==> config.mk <==
export PLATFORM = asap7
export DESIGN_NAME = fetch_unit
export DESIGN_NICKNAME = d
export VERILOG_FILES = /design/src/rtl/riscv_pkg.sv /design/src/rtl/sync_fifo.sv /design/src/rtl/fetch_unit.sv
export SDC_FILE = /design/constraint.sdc
export NUM_CORES = 1
export LEC_CHECK = 0
export ABC_AREA = 1
export BUFFER_PORTS_ARGS = -buffer_cell BUFx2_ASAP7_75t_R
export CAP_MARGIN = 20
export CORE_ASPECT_RATIO = 0.8
export CORE_MARGIN = 3
export CORE_UTILIZATION = 40
export CORNER = BC
export CTS_CLUSTER_DIAMETER = 25
export CTS_CLUSTER_SIZE = 30
export DETAILED_ROUTE_END_ITERATION = 16
export PLACE_DENSITY = 0.67
export RECOVER_POWER = 50
export SLEW_MARGIN = 20
export SYNTH_ARGS = -nofsm -noshare
export SYNTH_HDL_FRONTEND = slang
export SYNTH_SLANG_ARGS = --single-unit
==> constraint.sdc <==
# times in ps, capacitances in fF
create_clock -name clk -period 305 [get_ports clk]
set_input_delay 30.5 -clock clk [delete_from_list [all_inputs] [get_ports clk]]
set_output_delay 30.5 -clock clk [all_outputs]
set_load 5 [all_outputs]
==> src/rtl/riscv_pkg.sv <==
// riscv_pkg: shared constants for the RV32 front end.
//   XLEN / ILEN : architectural address and instruction widths
//   NOP_INSN    : addi x0,x0,0, which decode substitutes when inst_valid is low
//   RESET_PC    : fetch address after reset, shared with program_counter
//   cnt_width() : bits needed to hold an occupancy count of 0..depth
package riscv_pkg;

  localparam int unsigned XLEN = 32;
  localparam int unsigned ILEN = 32;

  localparam logic [31:0] NOP_INSN = 32'h0000_0013;
  localparam logic [31:0] RESET_PC = 32'h0000_0000;

  function automatic int unsigned cnt_width(input int unsigned depth);
    return $clog2(depth + 1);
  endfunction

endpackage

==> src/rtl/sync_fifo.sv <==
// sync_fifo: single-clock FIFO with combinational head.
// Parameters: WIDTH (entry width), DEPTH (entries, power of two, >= 2).
// Ports:
//   clk, rst   clock and synchronous active-high reset
//   push       write push_data (accepted when not full, or when full and popping)
//   pop        drop the head entry (ignored when empty)
//   clear      synchronous flush of all entries
//   head       current head entry, valid while !empty
//   count      occupancy 0..DEPTH
//   full/empty occupancy flags
module sync_fifo #(
  parameter int unsigned WIDTH = 32,
  parameter int unsigned DEPTH = 2
) (
  input  logic                       clk,
  input  logic                       rst,
  input  logic                       push,
  input  logic [WIDTH-1:0]           push_data,
  input  logic                       pop,
  input  logic                       clear,
  output logic [WIDTH-1:0]           head,
  output logic [$clog2(DEPTH+1)-1:0] count,
  output logic                       full,
  output logic                       empty
);
  import riscv_pkg::*;

  localparam int unsigned CW = cnt_width(DEPTH);
  localparam int unsigned PW = $clog2(DEPTH);

  logic [WIDTH-1:0] mem [DEPTH];
  logic [PW-1:0]    wr_ptr;
  logic [PW-1:0]    rd_ptr;
  logic [CW-1:0]    cnt;
  logic             do_push;
  logic             do_pop;

  always_comb begin
    empty   = (cnt == '0);
    full    = (cnt == CW'(DEPTH));
    do_pop  = pop && !empty;
    // A full FIFO may still take a write when the head leaves in the same cycle.
    do_push = push && (!full || do_pop);
    head    = mem[rd_ptr];
    count   = cnt;
  end

  always_ff @(posedge clk) begin
    if (do_push && !clear) begin
      mem[wr_ptr] <= push_data;
    end
  end

  // Pointers wrap naturally because DEPTH is a power of two.
  always_ff @(posedge clk) begin
    if (rst || clear) begin
      wr_ptr <= '0;
      rd_ptr <= '0;
      cnt    <= '0;
    end else begin
      if (do_push) wr_ptr <= wr_ptr + 1'b1;
      if (do_pop)  rd_ptr <= rd_ptr + 1'b1;
      case ({do_push, do_pop})
        2'b10:   cnt <= cnt + 1'b1;
        2'b01:   cnt <= cnt - 1'b1;
        default: cnt <= cnt;
      endcase
    end
  end

endmodule

==> src/rtl/fetch_unit.sv <==
// fetch_unit: instruction fetch front end between program_counter and imem.
// Issues in-order requests for pc, tracks in-flight PCs in a tag FIFO, queues
// returned {pc, word} pairs for decode, and discards everything older than a
// taken branch (flush) by counting responses still owed in drop_cnt.
// Parameters: DEPTH (total fetch credits, power of two, >= 2), XLEN.
// Ports:
//   clk, rst                      clock, synchronous active-high reset
//   pc, pc_stall                  fetch address in; hold request out
//   flush                         redirect, same cycle as the PC's branch_en
//   imem_req_valid/addr/ready     request channel to instruction memory
//   imem_rsp_valid/data           in-order, non-backpressurable responses
//   inst_valid/data/pc/ready      instruction channel to decode
// Build option: define FETCH_BYPASS_EN to forward a response straight to
// decode in its own cycle when nothing older is queued or being dropped.
module fetch_unit #(
  parameter int unsigned DEPTH = 2,
  parameter int unsigned XLEN  = 32
) (
  input  logic            clk,
  input  logic            rst,
  input  logic [XLEN-1:0] pc,
  output logic            pc_stall,
  input  logic            flush,
  output logic            imem_req_valid,
  output logic [XLEN-1:0] imem_req_addr,
  input  logic            imem_req_ready,
  input  logic            imem_rsp_valid,
  input  logic [XLEN-1:0] imem_rsp_data,
  output logic            inst_valid,
  output logic [XLEN-1:0] inst_data,
  output logic [XLEN-1:0] inst_pc,
  input  logic            inst_ready
);
  import riscv_pkg::*;

  localparam int unsigned CW = cnt_width(DEPTH);
  localparam int unsigned UW = CW + 2;

  logic [CW-1:0]     tag_count;
  logic [CW-1:0]     q_count;
  logic [CW-1:0]     drop_cnt;
  logic [CW-1:0]     flush_drop;
  logic [UW-1:0]     used;
  logic [UW-1:0]     flush_sum;
  logic              tag_full;
  logic              tag_empty;
  logic              q_full;
  logic              q_empty;
  logic [XLEN-1:0]   tag_head;
  logic [2*XLEN-1:0] q_head;
  logic              req_fire;
  logic              rsp_live;
  logic              rsp_drop;
  logic              rsp_take;
  logic              bypass_hit;
  logic              q_push;
  logic              q_pop;

  always_comb begin
    // Every credit is either in flight, owed as a drop, or sitting in the
    // queue, so a response always finds room without back-pressure.
    used = UW'(tag_count) + UW'(drop_cnt) + UW'(q_count);

    imem_req_valid = !rst && !flush && (used < UW'(DEPTH));
    imem_req_addr  = pc;
    req_fire       = imem_req_valid && imem_req_ready;
    pc_stall       = rst || (!flush && !req_fire);

    // A response during flush belongs to the discarded stream.
    rsp_live = imem_rsp_valid && !rst && !flush;
    rsp_drop = rsp_live && (drop_cnt != '0);
    rsp_take = rsp_live && (drop_cnt == '0) && !tag_empty;

`ifdef FETCH_BYPASS_EN
    bypass_hit = rsp_take && q_empty;
`else
    bypass_hit = 1'b0;
`endif

    inst_valid = !rst && !flush && (!q_empty || bypass_hit);
    inst_pc    = bypass_hit ? tag_head      : q_head[2*XLEN-1 -: XLEN];
    inst_data  = bypass_hit ? imem_rsp_data : q_head[XLEN-1:0];

    q_pop  = inst_valid && inst_ready && !q_empty;
    q_push = rsp_take && !(bypass_hit && inst_ready);

    // Everything in flight at the flush becomes a drop; a response landing
    // in the flush cycle itself settles one of those debts immediately.
    flush_sum = UW'(drop_cnt) + UW'(tag_count);
    if (imem_rsp_valid && (flush_sum != '0)) begin
      flush_sum = flush_sum - 1'b1;
    end
    flush_drop = CW'(flush_sum);
  end

  always_ff @(posedge clk) begin
    if (rst) begin
      drop_cnt <= '0;
    end else if (flush) begin
      drop_cnt <= flush_drop;
    end else if (rsp_drop) begin
      drop_cnt <= drop_cnt - 1'b1;
    end
  end

  sync_fifo #(
    .WIDTH (XLEN),
    .DEPTH (DEPTH)
  ) u_tag_fifo (
    .clk       (clk),
    .rst       (rst),
    .push      (req_fire),
    .push_data (pc),
    .pop       (rsp_take),
    .clear     (flush),
    .head      (tag_head),
    .count     (tag_count),
    .full      (tag_full),
    .empty     (tag_empty)
  );

  sync_fifo #(
    .WIDTH (2*XLEN),
    .DEPTH (DEPTH)
  ) u_inst_queue (
    .clk       (clk),
    .rst       (rst),
    .push      (q_push),
    .push_data ({tag_head, imem_rsp_data}),
    .pop       (q_pop),
    .clear     (flush),
    .head      (q_head),
    .count     (q_count),
    .full      (q_full),
    .empty     (q_empty)
  );

`ifndef SYNTHESIS
  always_ff @(posedge clk) begin
    if (!rst && imem_rsp_valid && (drop_cnt == '0) && tag_empty) begin
      $error("fetch_unit: response with no outstanding request");
    end
    if (!rst && req_fire && tag_full) begin
      $error("fetch_unit: request issued with tag FIFO full");
    end
    if (!rst && q_push && q_full && !q_pop) begin
      $error("fetch_unit: instruction queue overflow");
    end
  end
`endif

endmodule

==> asap7_excerpts/config.mk <==
# Excerpt of asap7/config.mk
# The design's config.mk overrides what is set with ?=.
export DONT_USE_CELLS          = *x1p*_ASAP7* *xp*_ASAP7*
export DONT_USE_CELLS          += SDF* ICG*
export PLACE_DENSITY ?= 0.60
export MIN_ROUTING_LAYER       ?= M2
export MIN_CLK_ROUTING_LAYER   ?= M4
export MAX_ROUTING_LAYER       ?= M7
==> asap7_excerpts/tech.lef <==
# Excerpt of asap7/lef/asap7_tech_1x_201209.lef
LAYER M2
  TYPE ROUTING ;
  DIRECTION HORIZONTAL ;
  WIDTH 0.018 ;
  PITCH 0.045 0.036 ;
END M2
LAYER M3
  TYPE ROUTING ;
  DIRECTION VERTICAL ;
  PITCH 0.036 ;
  WIDTH 0.018 ;
END M3
LAYER M4
  TYPE ROUTING ;
  DIRECTION HORIZONTAL ;
  PITCH 0.048 ;
  WIDTH 0.024 ;
END M4
LAYER M5
  TYPE ROUTING ;
  DIRECTION VERTICAL ;
  PITCH 0.048 ;
  WIDTH 0.024 ;
END M5
LAYER M6
  TYPE ROUTING ;
  DIRECTION HORIZONTAL ;
  PITCH 0.064 ;
  WIDTH 0.032 ;
END M6
LAYER M7
  TYPE ROUTING ;
  DIRECTION VERTICAL ;
  PITCH 0.064 ;
  WIDTH 0.032 ;
  TYPE ROUTING ;
  DIRECTION VERTICAL ;
END M7
# Excerpt of asap7/lef/asap7sc7p5t_28_R_1x_220121a.lef
SITE asap7sc7p5t
  CLASS CORE ;
  SIZE 0.054 BY 0.270 ;
END asap7sc7p5t
==> asap7_excerpts/setRC.tcl <==
# Excerpt of asap7/setRC.tcl
# Resistance in kohm and capacitance in fF, per um of wire. Final timing uses extracted values instead.
set_layer_rc -layer M2 -resistance 4.62311E-02 -capacitance 1.84542E-01
set_layer_rc -layer M3 -resistance 3.63251E-02 -capacitance 1.53955E-01
set_layer_rc -layer M4 -resistance 2.03083E-02 -capacitance 1.89434E-01
set_layer_rc -layer M5 -resistance 1.93005E-02 -capacitance 1.71593E-01
set_layer_rc -layer M6 -resistance 1.18619E-02 -capacitance 1.76146E-01
set_layer_rc -layer M7 -resistance 1.25311E-02 -capacitance 1.47030E-01
set_wire_rc -signal -resistance 3.23151E-02 -capacitance 1.73323E-01
set_wire_rc -clock -resistance 5.13971E-02 -capacitance 1.44549E-01
==> asap7_excerpts/cells.lib <==
/* An excerpt, not the whole library; the values are those that the flow read. Cells: for some kinds
   of gate, the type with the most instances after synthesis of the first run. Some cells of the
   worst setup path after synthesis of the first run are included. Some of that path's arcs have
   their delay table, with only the index points near the path's slews and loads. Of an arc's
   conditions, only those that set its delay on the path are kept. The other tables are samples, cut
   to their first index points. Units and nominal conditions, the same in each file, are given once.
   Other cells, attributes and tables are omitted. */
/* asap7/lib/NLDM/asap7sc7p5t_AO_RVT_FF_nldm_211120.lib.gz */
library (asap7sc7p5t_AO_RVT_FF_nldm_211120) {
  delay_model : table_lookup;
  capacitive_load_unit (1,ff);
  leakage_power_unit : "1pW";
  time_unit : "1ps";
  voltage_unit : "1V";
  nom_temperature : 0;
  nom_voltage : 0.77;
  operating_conditions (PVT_0P77V_0C) {
    process : 1;
    temperature : 0;
    voltage : 0.77;
  }
  lu_table_template (delay_template_7x7_x1) {
    variable_1 : input_net_transition;
    variable_2 : total_output_net_capacitance;
  }
  cell (AO21x1_ASAP7_75t_R) {
    area : 0.08748;
    leakage_power () {
      value : 82.0151;
    }
    pin (Y) {
      direction : output;
      function : "(A1 * A2) + (B)";
      timing () {
        related_pin : "A1";
        timing_sense : positive_unate;
        timing_type : combinational;
        cell_fall (delay_template_7x7_x1) {
          index_1 ("5, 10");
          index_2 ("0.72, 1.44");
          values ( \
            "14.2571, 16.4411", \
            "15.7496, 17.9323" \
          );
        }
      }
    }
    pin (A1) {
      direction : input;
      capacitance : 0.620008;
    }
    pin (A2) {
      direction : input;
      capacitance : 0.634173;
    }
    pin (B) {
      direction : input;
      capacitance : 0.634463;
    }
  }
}
/* asap7/lib/NLDM/asap7sc7p5t_INVBUF_RVT_FF_nldm_220122.lib.gz */
library (asap7sc7p5t_INVBUF_RVT_FF_nldm_211120) {
  lu_table_template (delay_template_7x7_x1) {
    variable_1 : input_net_transition;
    variable_2 : total_output_net_capacitance;
  }
  cell (BUFx6f_ASAP7_75t_R) {
    area : 0.1458;
    pin (Y) {
      direction : output;
      function : "A";
      timing () {
        related_pin : "A";
        timing_sense : positive_unate;
        timing_type : combinational;
        cell_fall (delay_template_7x7_x1) {
          index_1 ("5, 10, 20");
          index_2 ("2.88, 5.76, 11.52");
          values ( \
            "11.6621, 13.293, 16.0337", \
            "13.3651, 14.9841, 17.745", \
            "16.4406, 18.0847, 20.795" \
          );
        }
      }
    }
    pin (A) {
      direction : input;
      capacitance : 1.33316;
    }
  }
  cell (INVx1_ASAP7_75t_R) {
    area : 0.04374;
    leakage_power () {
      value : 32.6162;
    }
    pin (Y) {
      direction : output;
      function : "!A";
    }
    pin (A) {
      direction : input;
      capacitance : 0.683716;
    }
  }
}
/* asap7/lib/NLDM/asap7sc7p5t_OA_RVT_FF_nldm_211120.lib.gz */
library (asap7sc7p5t_OA_RVT_FF_nldm_211120) {
  cell (OAI21x1_ASAP7_75t_R) {
    area : 0.11664;
    leakage_power () {
      value : 91.5746;
    }
    pin (Y) {
      direction : output;
      function : "(!A1 * !A2) + (!B)";
    }
    pin (A1) {
      direction : input;
      capacitance : 1.23921;
    }
    pin (A2) {
      direction : input;
      capacitance : 1.07892;
    }
    pin (B) {
      direction : input;
      capacitance : 1.37889;
    }
  }
}
/* asap7/lib/NLDM/asap7sc7p5t_SIMPLE_RVT_FF_nldm_211120.lib.gz */
library (asap7sc7p5t_SIMPLE_RVT_FF_nldm_250407) {
  lu_table_template (delay_template_7x7) {
    variable_1 : input_net_transition;
    variable_2 : total_output_net_capacitance;
  }
  cell (NAND2x1_ASAP7_75t_R) {
    area : 0.08748;
    pin (Y) {
      direction : output;
      function : "(!A) + (!B)";
      timing () {
        related_pin : "B";
        timing_sense : negative_unate;
        timing_type : combinational;
        cell_rise (delay_template_7x7) {
          index_1 ("20, 40");
          index_2 ("2.88, 5.76");
          values ( \
            "17.2648, 25.0184", \
            "22.7989, 31.8865" \
          );
        }
      }
    }
    pin (A) {
      direction : input;
      capacitance : 1.07898;
    }
    pin (B) {
      direction : input;
      capacitance : 1.08055;
    }
  }
  cell (NOR2x1_ASAP7_75t_R) {
    area : 0.08748;
    cell_leakage_power : 45.8729;
    leakage_power () {
      value : 45.8729;
    }
    pin (Y) {
      direction : output;
      function : "(!A * !B)";
    }
    pin (A) {
      direction : input;
      capacitance : 1.08944;
    }
    pin (B) {
      direction : input;
      capacitance : 1.10419;
    }
  }
  cell (NOR2x2_ASAP7_75t_R) {
    area : 0.1458;
    pin (Y) {
      direction : output;
      function : "(!A * !B)";
      timing () {
        related_pin : "A";
        timing_sense : negative_unate;
        timing_type : combinational;
        cell_fall (delay_template_7x7) {
          index_1 ("20, 40, 80");
          index_2 ("5.76, 11.52");
          values ( \
            "16.8879, 23.7455", \
            "21.8272, 29.9906", \
            "28.4557, 39.1611" \
          );
        }
      }
    }
    pin (A) {
      direction : input;
      capacitance : 2.10831;
    }
    pin (B) {
      direction : input;
      capacitance : 2.22658;
    }
  }
  cell (XNOR2x2_ASAP7_75t_R) {
    area : 0.16038;
    pin (Y) {
      direction : output;
      function : "(A * B) + (!A * !B)";
      timing () {
        related_pin : "A";
        timing_sense : negative_unate;
        timing_type : combinational;
        when : "!B";
        cell_fall (delay_template_7x7) {
          index_1 ("10, 20");
          index_2 ("1.44, 2.88");
          values ( \
            "25.8455, 28.4222", \
            "28.2334, 30.7988" \
          );
        }
      }
    }
    pin (A) {
      direction : input;
      capacitance : 1.08224;
    }
    pin (B) {
      direction : input;
      capacitance : 1.01434;
    }
  }
}
/* asap7/lib/NLDM/asap7sc7p5t_SEQ_RVT_FF_nldm_220123.lib */
library (asap7sc7p5t_SEQ_RVT_FF_nldm_220123) {
  lu_table_template (delay_template_7x7) {
    variable_1 : input_net_transition;
    variable_2 : total_output_net_capacitance;
  }
  power_lut_template (passive_power_template_7x1) {
    variable_1 : input_transition_time;
  }
  cell (DFFHQNx1_ASAP7_75t_R) {
    area : 0.2916;
    leakage_power () {
      value : 150.698;
    }
    pin (QN) {
      direction : output;
      function : "IQN";
      timing () {
        related_pin : "CLK";
        timing_sense : non_unate;
        timing_type : rising_edge;
        cell_rise (delay_template_7x7) {
          index_1 ("5, 10");
          index_2 ("0.72, 1.44");
          values ( \
            "33.7549, 37.0862", \
            "35.3278, 38.6193" \
          );
        }
      }
    }
    pin (CLK) {
      direction : input;
      capacitance : 0.52201;
      internal_power () {
        when : "(!D * !QN)";
        fall_power (passive_power_template_7x1) {
          index_1 ("5, 10, 20");
          values ( \
            "0.729938, 0.724046, 0.718802" \
          );
        }
      }
    }
    pin (D) {
      direction : input;
      capacitance : 0.62135;
    }
    ff (IQN,IQNN) {
      clocked_on : "CLK";
      next_state : "!D";
    }
  }
}
# Word-level counts from Yosys, hierarchy flattened
# Memories as Yosys holds them, arrays and structs flattened. A register that Yosys moved wholly into a read port is not among the register bits.
# Index checks and enable logic that the tools add are counted.
[totals]
register_bits = 10
ram_bits = 192
inputBits = 70
out_inout_bits = 99
word_cells = 79
memories = 2
[memory_table]
columns = ["name", "words", "width", "rd", "rd_clocked_by_memory_dff", "wr", "line", "text"]
rows = [
  ["u_inst_queue.mem", 2, 64, 1, 1, 1, "sync_fifo.sv:31", "logic [WIDTH-1:0] mem [DEPTH];"],
  ["u_tag_fifo.mem", 2, 32, 1, 1, 1, "sync_fifo.sv:31", ""],
]
[op_classes]
addsub = 12
n_lt_le_gt_ge = 1
eq_ne = 6
n_mux = 13
n_reduce_logical = 38
[op_table]
columns = ["cell", "n"]
rows = [
  ["$logic_and 1x1->1", 19],
  ["$eq 2x2->1 const B", 4],
  ["$mux 1", 8],
  ["$pmux 2 s2", 2],
  ["$reduce_bool 2->1", 4],
  ["$sub 2x1->2 const B", 4],
  ["$logic_not 1->1", 7],
  ["$logic_not 2->1", 3],
  ["$mux 2", 3],
  ["$add 1x1->1 const B", 4],
  ["$add 2x1->2 const B", 2],
  ["$add 3x2->4", 1],
  ["$eq 2x1->1 const B", 2],
  ["$logic_or 1x1->1", 4],
  ["$lt 4x2->1 const B", 1],
  ["$reduce_bool 4->1", 1],
  ["$add 2x2->3", 1],
]

# Depth between registers and ports, before layout
# Gate-level depths: netlist of the first run.
[depth]
ltp_word = 11
ltp_mapped = 12
depth_no_buf = 9

# Cells and area by module
# Synthesis of the first run repeated with hierarchy kept, for this count alone.
[hier_totals]
hier_cells = 1195
hier_area_um2 = 146.981
[modules_own_cells]
columns = ["mod", "instances", "cells_per_inst", "area_per_inst_um2", "seq_area_each_um2"]
rows = [
  ["sync_fifo (u_inst_queue)", 1, 729, 92.204, 38.783],
  ["sync_fifo (u_tag_fifo)", 1, 384, 47.385, 20.120],
  ["fetch_unit", 1, 82, 7.392, 0.583],
]

# Worst setup path before layout of the first run
# Ideal clock, no wire load.
[synth_timing]
path_kind = "register to register"
startpoint = "register u_tag_fifo.cnt[0], in the netlist u_tag_fifo.count[0]"
endpoint = "memory u_tag_fifo.mem[0][10]"
setup_ps = 15.1
arrival_ps = 211.0
required_ps = 289.9
setup_slack_ps = 78.8
path_stages_with_launch = 11
path_buffers = 3
synth_period_minus_slack_ps = 226.2
path_cell_list = "DFFHQNx1 BUFx3 XNOR2x2 NOR2x1 NOR2x2 NAND2x1 INVx3 BUFx8 BUFx6f AO21x1 OAI21x1"
[synth_between]
elab_chain_len = 9
word_cells_on_any_way = 16
cone_classes = "add/sub (2); order compare (1); eq/ne (1); mux (2); reduce/logical (10)"
[synth_lines]
columns = ["element", "line", "text"]
rows = [
  ["start: declaration", "sync_fifo.sv:34", "logic [CW-1:0] cnt;"],
  ["start signal: assignment", "sync_fifo.sv:64", "2'b10: cnt <= cnt + 1'b1;"],
  ["start signal: assignment", "sync_fifo.sv:65", "2'b01: cnt <= cnt - 1'b1;"],
  ["start signal: assignment", "sync_fifo.sv:66", "default: cnt <= cnt;"],
  ["$add 2x2->3", "fetch_unit.sv:62", "used = UW'(tag_count) + UW'(drop_cnt) + UW'(q_count);"],
  ["$add 3x2->4", "fetch_unit.sv:62", ""],
  ["$lt 4x2->1", "fetch_unit.sv:64", "imem_req_valid = !rst && !flush && (used < UW'(DEPTH));"],
  ["$logic_and 1x1->1", "fetch_unit.sv:64", ""],
  ["net imem_req_valid", "fetch_unit.sv:24", "output logic imem_req_valid,"],
  ["$logic_and 1x1->1", "fetch_unit.sv:66", "req_fire = imem_req_valid && imem_req_ready;"],
  ["$logic_and 1x1->1", "sync_fifo.sv:43", "do_push = push && (!full || do_pop);"],
  ["$logic_and 1x1->1", "sync_fifo.sv:49", "if (do_push && !clear) begin"],
  ["$mux 1", "sync_fifo.sv:49", ""],
  ["$mux 1 (not written as such)", "sync_fifo.sv:50", "mem[wr_ptr] <= push_data;"],
  ["end: declaration", "sync_fifo.sv:31", ""],
]
# The timed path passes the listed nets, and every way through them passes these cells.

# Worst setup path in the final report of the first run
[layout_timing]
startpoint = "register drop_cnt[1]"
endpoint = "memory u_inst_queue.mem[1][38] (netlist bit)"
[layout_between]
elab_chain_len = 7
[layout_lines]
columns = ["element", "line", "text"]
rows = [
  ["start: declaration", "fetch_unit.sv:41", "logic [CW-1:0] drop_cnt;"],
  ["start signal: assignment", "fetch_unit.sv:100", "drop_cnt <= flush_drop;"],
  ["start signal: assignment", "fetch_unit.sv:102", "drop_cnt <= drop_cnt - 1'b1;"],
  ["$logic_not 2->1", "fetch_unit.sv:72", "rsp_take = rsp_live && (drop_cnt == '0) && !tag_empty;"],
  ["$logic_and 1x1->1 (2 in series)", "fetch_unit.sv:72", ""],
  ["$logic_and 1x1->1", "sync_fifo.sv:43", ""],
  ["$logic_and 1x1->1", "sync_fifo.sv:49", ""],
  ["$mux 1", "sync_fifo.sv:49", ""],
  ["$mux 1 (not written as such)", "sync_fifo.sv:50", ""],
  ["end: declaration", "sync_fifo.sv:31", ""],
]
# Every way passes these cells.

# Cells and area after synthesis of the first run, for the excerpt's cell types
[synth_cells_by_type]
columns = ["cell", "n", "total_area_um2"]
rows = [
  ["AO21x1", 220, 19.246],
  ["DFFHQNx1", 204, 59.486],
  ["INVx1", 167, 7.305],
  ["OAI21x1", 162, 18.896],
  ["NOR2x1", 131, 11.460],
  ["NAND2x1", 71, 6.211],
  ["BUFx6f", 8, 1.166],
  ["XNOR2x2", 2, 0.321],
  ["NOR2x2", 2, 0.292],
  ["types not in the excerpt (18)", 164, 16.913],
  ["total", 1131, 141.295],
]

# Cell delays on the worst setup path before layout of the first run
# Ideal clock, no wire load.
[synth_launch]
path_kind = "register to register"
launch_clk_at_ps = 0.0
[synth_path_arcs]
columns = ["cell", "arc", "edges", "input_slew_ps", "fanout", "load_fF", "cell_delay_ps"]
rows = [
  ["DFFHQNx1", "CLK -> QN", "rise -> rise", 0.0, 1, 0.69, 32.1],
  ["BUFx3", "A -> Y", "rise -> rise", 12.4, 6, 5.85, 18.4],
  ["XNOR2x2", "A -> Y", "rise -> fall", 14.9, 3, 2.80, 29.4],
  ["NOR2x1", "B -> Y", "fall -> rise", 12.3, 3, 3.32, 15.1],
  ["NOR2x2", "A -> Y", "rise -> fall", 23.2, 4, 8.59, 21.2],
  ["NAND2x1", "B -> Y", "fall -> rise", 28.1, 4, 4.76, 24.9],
  ["INVx3", "A -> Y", "rise -> fall", 34.1, 2, 3.16, 10.1],
  ["BUFx8", "A -> Y", "fall -> fall", 12.6, 10, 7.55, 21.4],
  ["BUFx6f", "A -> Y", "fall -> fall", 10.7, 10, 6.12, 15.4],
  ["AO21x1", "A1 -> Y", "fall -> fall", 8.6, 1, 1.38, 17.3],
  ["OAI21x1", "B -> Y", "fall -> rise", 10.4, 1, 0.62, 5.7],
]
[synth_capture]
arrival_ps = 211.0
required_ps = 289.9
setup_slack_ps = 78.8

==> qor.yml, run 1 <==
critPathMaxStageDelay_ps: 54
wl_per_cell_um: 2.00
hold_end: "u_tag_fifo.mem[0][10]"
tightest_slew_ps: 141
wl_m4_um: 341
clock_latency_ps: 68
synth-xor-area-share_pct: 0.568
mostFrequentLayoutCell: "BUFx2"
clock-sinks: 204
grt_max_degree: 67
io_pins: 169
period_share_pct: 95.0
hold_slack_ps: 1.52
grt_pass1_wl_mm: 4.78
worst-setup-path-type: "flop to flop"
final_cell_mix: "BUFx2, AO21x1, DFFHQNx1, INVx1, OAI21x1"
setup_violations: 0
yosys.area.top_type: "DFFHQNx1"
track_usage_pct: 5.85
dieHeight_um: 22.8
worstPathArrival_ps: 344
ir_drop_v: 0.00560
worstSetupEndpointType: "flop"
cts_root_buf: "BUFx4"
pre_cts_ws_ps: 44.9
cts-buffers-inserted: 10
cp_common_cell: "NAND2x1"
rsz0062_at_grt: "no"
total_power_mw: 2.34
synth_compound_area_share_pct: 28.9
fin_crit_ps: 290
rows: 61
clock-skew-final_ps: 6.23
whs_path_depth: 5
final-hold-violation-count: 0
synthAdderAreaFrac_pct: 0
required_ps: 360
grt_pass1_vias: 9037
r2r-end: "u_inst_queue.mem[1][38]"
area_delta_synth_final_pct: 16.4
seq_area_um2: 59.5
ys_seq_area_share_pct: 42.1
synth_top_area_share_pct: 42.1
n_fill_cell: 1766
hold_class: "input port to flop"
synth_comb_area_leader: "compound AO/OA/AOI/OAI gates"
p_per_area_nw_per_um2: 14200
multiInputGateArea_um2: 64.0
drt-m2-wl_mm: 1.29
cts_setup_buffers: 0
gr-total-overflow: 0
setup_tns_ps: 0
cp-startpoint: "drop_cnt[1]"
place_hpwl_mm: 2.23
synth_cell_type_count: 27
drc: 0
ys_seq_elements: 204
yosys-top-cells-area: "DFFHQNx1, AO21x1, OAI21x1, NOR2x1, INVx1"
crit_fanout: 66
core_area_um2: 345
reg2reg_from: "drop_cnt[1]"
fmax_mhz: 3450
cp-start-kind: "flop"
p_leak_nw: 103
dieArea_um2: 616
h-tree-depth: 1
viasPerCell: 6.29
yosys.area_share.simple_pct: 15.9
maxSlewHeadroom_pct: 56.0
post_synth_instance_area_um2: 141
drtAntennaViolNets: 0
path_clk_slew_ps: 27
die_x_um: 27.0
drt-initial-drc-count: 170
clock_path_buffers: 3
drv_cap: 0
setup_ws_ps: 15.1
async_reset_ff_share_pct: 0
rr_worst_depth: 8
wl_mm: 3.05
crit_chain: "NAND2x1 -> NOR2x1 -> NAND2x1 -> INVx1 -> OA21x2 -> BUFx3 -> AO21x1 -> OAI21x1"
ys.flop_type: "DFFHQNx1"
syn_inst: 1131
status: "complete, no violations"
synth_nets: 1201
cts_tree: "built"
slowest_stage: "DFFHQNx1"
cts.repair.resized: 0
num_vias: 9622
final_core_util_pct: 47.7
avgSynthCellArea_um2: 0.125
drt-pass1-iter-count: 4
worstHoldStart: "pc[10]"
antenna_cells: 0
yosys_warnings: 1
fin_nets: 1478
r2r_slack_ps: 15
drive_above_1_share_pct: 30.9
gp_congestion: 0.530
wl_m3_mm: 1.29
portBuffers: 168
maxSlewViolCount: 0
start_util_pct: 40.9
power by group:
part	leakage, nW	switching, mW	internal (mW)
Combinational	70.9	0.377	0.285
Clock	1.53	0.301	0.148
Sequential	30.4	0.0435	1.19
Total	103	0.722	1.62
through the flow:
| stage | std cells | instance area, um2 |
|---|---|---|
| after global routing | 1530 | 164 |
| after global placement | 1343 | 150 |
| after detailed placement | 1343 | 150 |
| after floorplan | 1131 | 141 |
| final | 1530 | 164 |
| after CTS | 1527 | 165 |
flip-flops by register name, summed over array words and instances (netlist names), named ones only:
register	flops
u_inst_queue.mem	128
u_tag_fifo.mem	64
drop_cnt	2
u_inst_queue.count	2
u_tag_fifo.count	2
u_inst_queue.rd_ptr	1
u_inst_queue.wr_ptr	1
u_tag_fifo.rd_ptr	1
u_tag_fifo.wr_ptr	1
cell families (layout without fill, tap and decap cells):
kind of cell,count (synthesis),after routing
AND/OR/NAND/NOR,239,239
flip-flops,204,204
XOR/XNOR,5,5
AO/OA/AOI/OAI,407,407
buffers and inverters,276,553
layout make-up:
cell class | instances | area share, %
Clock inverter | 1 | 0.0620
Clock buffer | 11 | 1.04
Timing Repair Buffer | 372 | 17.1
Inverter | 169 | 4.52
Multi-Input combinational cell | 651 | 38.9
Sequential cell | 204 | 36.2
Tap cell | 122 | 2.16
critical path: cells and delay by family (launching register included):
kind,cells,cell delay (ps)
AND/OR/NAND/NOR,3,60
flip-flops,1,54
AO/OA/AOI/OAI,3,68
buffers and inverters,2,80
Yosys cell counts, types with 12 or more instances:
master	instances
AO21x1	220
DFFHQNx1	204
INVx1	167
OAI21x1	162
NOR2x1	131
BUFx2	76
NAND2x1	71
NAND2x2	18
OA21x2	13
AOI21x1	12
routing by layer:
metal / vias to the layer above / track usage, % / share of wire, %
M7: - / 0 / 0
M6: 0 / 0 / 0
M4: 94 / 2.92 / 11
M5: 0 / 1.62 / 4.4
M1: 4084 / - / -
M2: 5083 / 13.7 / 42
M3: 361 / 10.5 / 42
how the worst max path moves through the flow:
stage,endpoint,slack [ps]
2_1_floorplan,u_tag_fifo.mem[0][10],79
3_3_place_gp,u_inst_queue.mem[0][27],48
3_5_place_dp,u_inst_queue.mem[0][20],45
4_1_cts,pc_stall,17
5_1_grt,inst_data[10],3
6_report,u_inst_queue.mem[1][38],15
timing repair:
action / 4_1_cts / 5_1_grt
hold buffers: 172 / 3
endpoints found under the setup margin: 0 / 0
endpoints found under the hold margin: 135 / 3
(Power assumes the default switching activity.)
==> run 2, diff against run 1 <==
Settings changed: SYNTH_HIERARCHICAL set to 1, SYNTH_MINIMUM_KEEP_SIZE set to 0.
==> run 2 against run 1 <==
  * Cell area increased by 2.9%
  * Synthesized area rose by 4.0%
  * Global-route usage fell by 0.11 points
==> qor.yml, run 2 <==
grt_max_degree: 65
worstSetupEndpointType: "flop"
die_x_um: 27.4
drt-initial-drc-count: 110
yosys-top-cells-count: "INVx1, DFFHQNx1, OAI21x1"
slowest_stage: "DFFHQNx1"
synth_cell_type_count: 29
rsz0062_at_grt: "no"
cts_tree: "built"
worst-setup-path-type: "flop to flop"
p_leak_nw: 111
start_util_pct: 41.1
maxSlewHeadroom_pct: 53.7
h-tree-depth: 1
setup_violations: 0
total_power_mw: 2.16
crit_chain: "INVx5 -> INVx1 -> NAND2x1 -> NAND2x1 -> AND4x2 -> AND2x2 -> INVx1 -> AOI21x1 -> NAND2x2 -> BUFx6f -> NAND2x1 -> OA21x2"
path_clk_slew_ps: 20
fmax_mhz: 3450
tightest_slew_ps: 148
required_ps: 355
cts-buffers-inserted: 10
ys.flop_type: "DFFHQNx1"
setup_ws_ps: 15.3
clock-sinks: 204
grt_pass1_vias: 9108
drc: 0
io_pins: 169
wl_per_cell_um: 1.97
ctsHoldBuffers: 131
fin_nets: 1506
synth_top_area_share_pct: 40.5
placed_cell_area_um2: 157
cts.repair.resized: 0
yosys.cell_count.top_type: "INVx1"
yosys.area.top_type: "DFFHQNx1"
dieArea_um2: 635
gr-total-overflow: 0
largest-register: "u_inst_queue/mem"
yosys_warnings: 34
drtAntennaViolNets: 0
final-hold-violation-count: 0
drv_cap: 0
core_area_um2: 358
period_share_pct: 95.0
multiInputGateArea_um2: 67.4
track_usage_pct: 5.74
place_hpwl_mm: 2.26
avgSynthCellArea_um2: 0.123
fin_crit_ps: 290
critPathMaxStageDelay_ps: 64
maxSlewViolCount: 0
cts_setup_buffers: 0
worstPathArrival_ps: 340
clock-skew-final_ps: 7.25
final_cell_mix: "BUFx2, INVx1, DFFHQNx1, OAI21x1, NOR2x1"
grt_pass1_wl_mm: 4.81
ys_seq_elements: 204
gp_congestion: 0.523
stdcell_area_um2: 169
rows: 62
drive_above_1_share_pct: 33.5
r2r_slack_ps: 15
num_vias: 9847
wl_mm: 3.07
ys_seq_area_share_pct: 40.5
clock_path_buffers: 3
antenna_cells: 0
mostFrequentLayoutCell: "BUFx2"
p_per_area_nw_per_um2: 12800
syn_inst: 1195
dieHeight_um: 23.1
cp-start-kind: "flop"
async_reset_ff_share_pct: 0
crit_fanout: 15
status: "complete, no violations"
n_fill_cell: 1863
ir_drop_v: 0.00787
post_synth_instance_area_um2: 147
pre_cts_ws_ps: 13.3
clock_latency_ps: 63
synth_nets: 1265
largest_reg_flops: 128
viasPerCell: 6.30
yosys-top-cells-area: "DFFHQNx1, OAI21x1, OA21x2, NOR2x1, NAND2x1"
hold_class: "input port to flop"
area_delta_synth_final_pct: 15.1
setup_tns_ps: 0
drt-pass1-iter-count: 2
cts_root_buf: "BUFx8"
reg_top3: "u_inst_queue/mem: 128 flops, u_tag_fifo/mem: 64 flops"
seq_area_um2: 59.5
cp_common_cell: "NAND2x1"
portBuffers: 168
[run 2: cell count changes in the layout (fill, tap and decap cells not counted), sizes merged, moves of 4 or more]
cell | previous run | this run
XOR2 | 3 | 7
BUF | 383 | 346
OA21 | 13 | 100
NAND2 | 89 | 114
OAI21 | 162 | 199
AND3 | 2 | 7
AO21 | 220 | 97
INV | 170 | 219
NOR2 | 133 | 116
[run 2: cells by family after synthesis]
group / Yosys count / share of synthesized area [%]
compound gates: 410 / 29.6
xor+xnor: 7 / 0.774
buf+inv: 321 / 13.6
flops: 204 / 40.5
simple gates: 253 / 15.5
[run 2: metrics by stage]
step                hold slack, ps  util (%)  instances
global placement              41.2      43.7       1417
detailed placement            41.6      43.7       1417
global route                 0.269      47.3       1563
finish                        2.51      47.3       1563
floorplan                     25.2         -       1195
CTS                           1.20      47.3       1563
[run 2: path summary, 6_finish.rpt]
| kind | start | end | cells after the start |
|---|---|---|---|
| setup / recovery | u_tag_fifo/count[0] | u_tag_fifo/mem[1][3] | 12 |
| hold / removal | rst | drop_cnt[1] | 4 |
| setup reg to reg | u_tag_fifo/count[0] | u_tag_fifo/mem[1][3] | 12 |
| hold reg to reg | u_tag_fifo/mem[0][22] | u_tag_fifo/mem[0][22] | 3 |
[run 2: critical path, delay by kind of cell (launching register included)]
family                 cells  cell delay (ps)
AO/OA/AOI/OAI              2               37
buffers and inverters      4               65
AND/OR/NAND/NOR            6              105
flip-flops                 1               64
[run 2: cell type report]
cell class	count	area share [%]
Clock inverter	1	0.0603
Sequential cell	204	35.2
Inverter	218	5.83
Multi-Input combinational cell	670	39.8
Tap cell	124	2.14
Clock buffer	14	1.96
Timing Repair Buffer	332	15.0
[run 2: metal layers]
layer	global-route usage, %	vias to the layer above	wire, um
M1	-	4170	-
M2	14.0	5215	1390
M3	10.0	362	1250
M4	2.40	100	275
M5	1.70	0	158
M6	0	0	0
M7	0	-	0
[run 2: report_power, final]
group	internal, mW	switching (mW)
clock	0.301	0.337
combinational	0.167	0.230
sequential	1.10	0.0231
==> run 3, diff against run 2 <==
==> constraint.sdc (replaced) <==
# times in ps, capacitances in fF
create_clock -name clk -period 305 [get_ports clk]
set_input_delay 61 -clock clk [delete_from_list [all_inputs] [get_ports clk]]
set_output_delay 61 -clock clk [all_outputs]
set_load 5 [all_outputs]
==> run 3 against run 2 <==
  * Clock-buffer cell count decreased by 1
  * Worst hold slack improved by 5.6 ps
  * Maximum frequency decreased by 1.2%
  * Non-clock buffer count shrank 132
  * Die area is the same
  * Final cell count decreased by 8.5%
  * Worst setup slack worse by 3.4 ps
  * Via count down 4.8%
  * Wire length shrank 1.8%
==> qor.yml, run 3 (synthesized netlist as in run 2, its figures left out) <==
setup_tns_ps: 0
maxSlewHeadroom_pct: 42.9
core_area_um2: 358
clock_latency_ps: 60
drt-pass1-iter-count: 4
die_x_um: 27.4
dieHeight_um: 23.1
worstPathArrival_ps: 232
grt_pass1_vias: 8352
stdcell_area_um2: 159
gp_congestion: 0.533
worst-setup-path-type: "flop to primary output"
drt-initial-drc-count: 113
finalNonFillerCells: 1430
io_pins: 169
use_m4_pct: 2.16
gr-total-overflow: 0
p_leak_nw: 104
wl_mm: 3.02
cts_setup_buffers: 0
setup_ws_ps: 11.8
cts_root_buf: "BUFx8"
pre_cts_ws_ps: 19.0
place_hpwl_mm: 2.26
start_util_pct: 41.1
drtAntennaViolNets: 0
largest_reg_flops: 128
reg_top3: "u_inst_queue/mem: 128 flops, u_tag_fifo/mem: 64 flops"
grt_pass1_wl_mm: 4.58
viasPerCell: 6.56
grt_max_degree: 65
mostFrequentLayoutCell: "INVx1"
setup_violations: 0
crit_path_end: "inst_data[24]"
final_cell_mix: "INVx1, DFFHQNx1, OAI21x1, BUFx2, NOR2x1"
hold_class: "input port to flop"
wl_per_cell_um: 2.11
cp-start-kind: "flop"
tightest_slew_ps: 183
required_ps: 244
dieArea_um2: 635
period_share_pct: 96.1
drv_cap: 0
cts-buffers-inserted: 10
portBuffers: 168
grtUsagem3_pct: 9.30
track_usage_pct: 5.54
place_inst: 1416
area_delta_synth_final_pct: 8.27
total_power_mw: 2.12
final_core_util_pct: 44.5
fin_crit_ps: 293
fmax_mhz: 3410
rsz0062_at_grt: "no"
reg2reg_from: "u_tag_fifo/count[1]"
worstSetupEndpointType: "primary output"
clock-skew-final_ps: 5.80
ctsHoldBuffers: 0
num_vias: 9376
final-hold-violation-count: 0
crit_fanout: 53
placed_cell_area_um2: 156
ir_drop_v: 0.00610
clock_path_buffers: 3
largest-register: "u_inst_queue/mem"
h-tree-depth: 1
cts_tree: "built"
drive_above_1_share_pct: 26.7
fin_nets: 1374
status: "complete, no violations"
n_fill_cell: 1845
maxSlewViolCount: 0
p_per_area_nw_per_um2: 13300
r2r-end: "u_inst_queue/mem[0][11]"
rows: 62
clock-sinks: 204
r2r_slack_ps: 18
path_clk_slew_ps: 30
cts.repair.resized: 0
drc: 0
antenna_cells: 0
m2_usage_pct: 14.1
rr_worst_depth: 8
grt_busiest_layer: "M2"
hold_slack_ps: 8.10
run 3: cell count changes in the layout (fill, tap and decap cells not counted):
cell | previous run | this run
BUFx2 | 308 | 181
BUFx6f | 14 | 9
BUFx3 | 13 | 12
DFFHQNx1 | 203 | 202
DFFHQNx3 | 0 | 1
INVx1 | 208 | 209
INVx2 | 6 | 5
run 3: layout make-up:
type                            count  area [um2]  share of cell area (%)
Tap cell                          124        3.62                    2.27
Clock buffer                       13        3.24                    2.03
Inverter                          218        9.84                    6.18
Sequential cell                   204        59.5                    37.4
Timing Repair Buffer              200        15.4                    9.68
Multi-Input combinational cell    670        67.4                    42.4
Clock inverter                      1       0.102                  0.0641
run 3: critical path, stage by stage, from the launching register on:
cell	delay [ps]
DFFHQNx3	58
BUFx6f	28
NOR2x1	16
AO21x1	18
BUFx2	20
run 3: layer usage:
metal / wire length, um / vias up
M7: 0 / -
M6: 0 / 0
M5: 158 / 0
M4: 260 / 106
M3: 1200 / 385
M2: 1400 / 4979
M1: - / 3906
run 3: worst min path at each step:
stage	endpoint	startpoint	slack [ps]	cells after the start
floorplan	u_inst_queue/mem[0][0]	u_inst_queue/mem[0][0]	41	3
finish	u_inst_queue/mem[0][4]	imem_rsp_data[4]	8	3
CTS	u_inst_queue/mem[0][31]	imem_rsp_data[31]	10	3
global route	u_inst_queue/mem[0][6]	imem_rsp_data[6]	9	3
detailed placement	u_inst_queue/mem[0][32]	u_inst_queue/mem[0][32]	42	3
global placement	u_inst_queue/mem[0][28]	u_inst_queue/mem[0][28]	41	3
run 3: where the power goes:
| group | total [mW] | internal, mW | switching [mW] |
|---|---|---|---|
| Clock | 0.633 | 0.297 | 0.336 |
| Sequential | 1.13 | 1.10 | 0.0226 |
| Combinational | 0.361 | 0.139 | 0.222 |
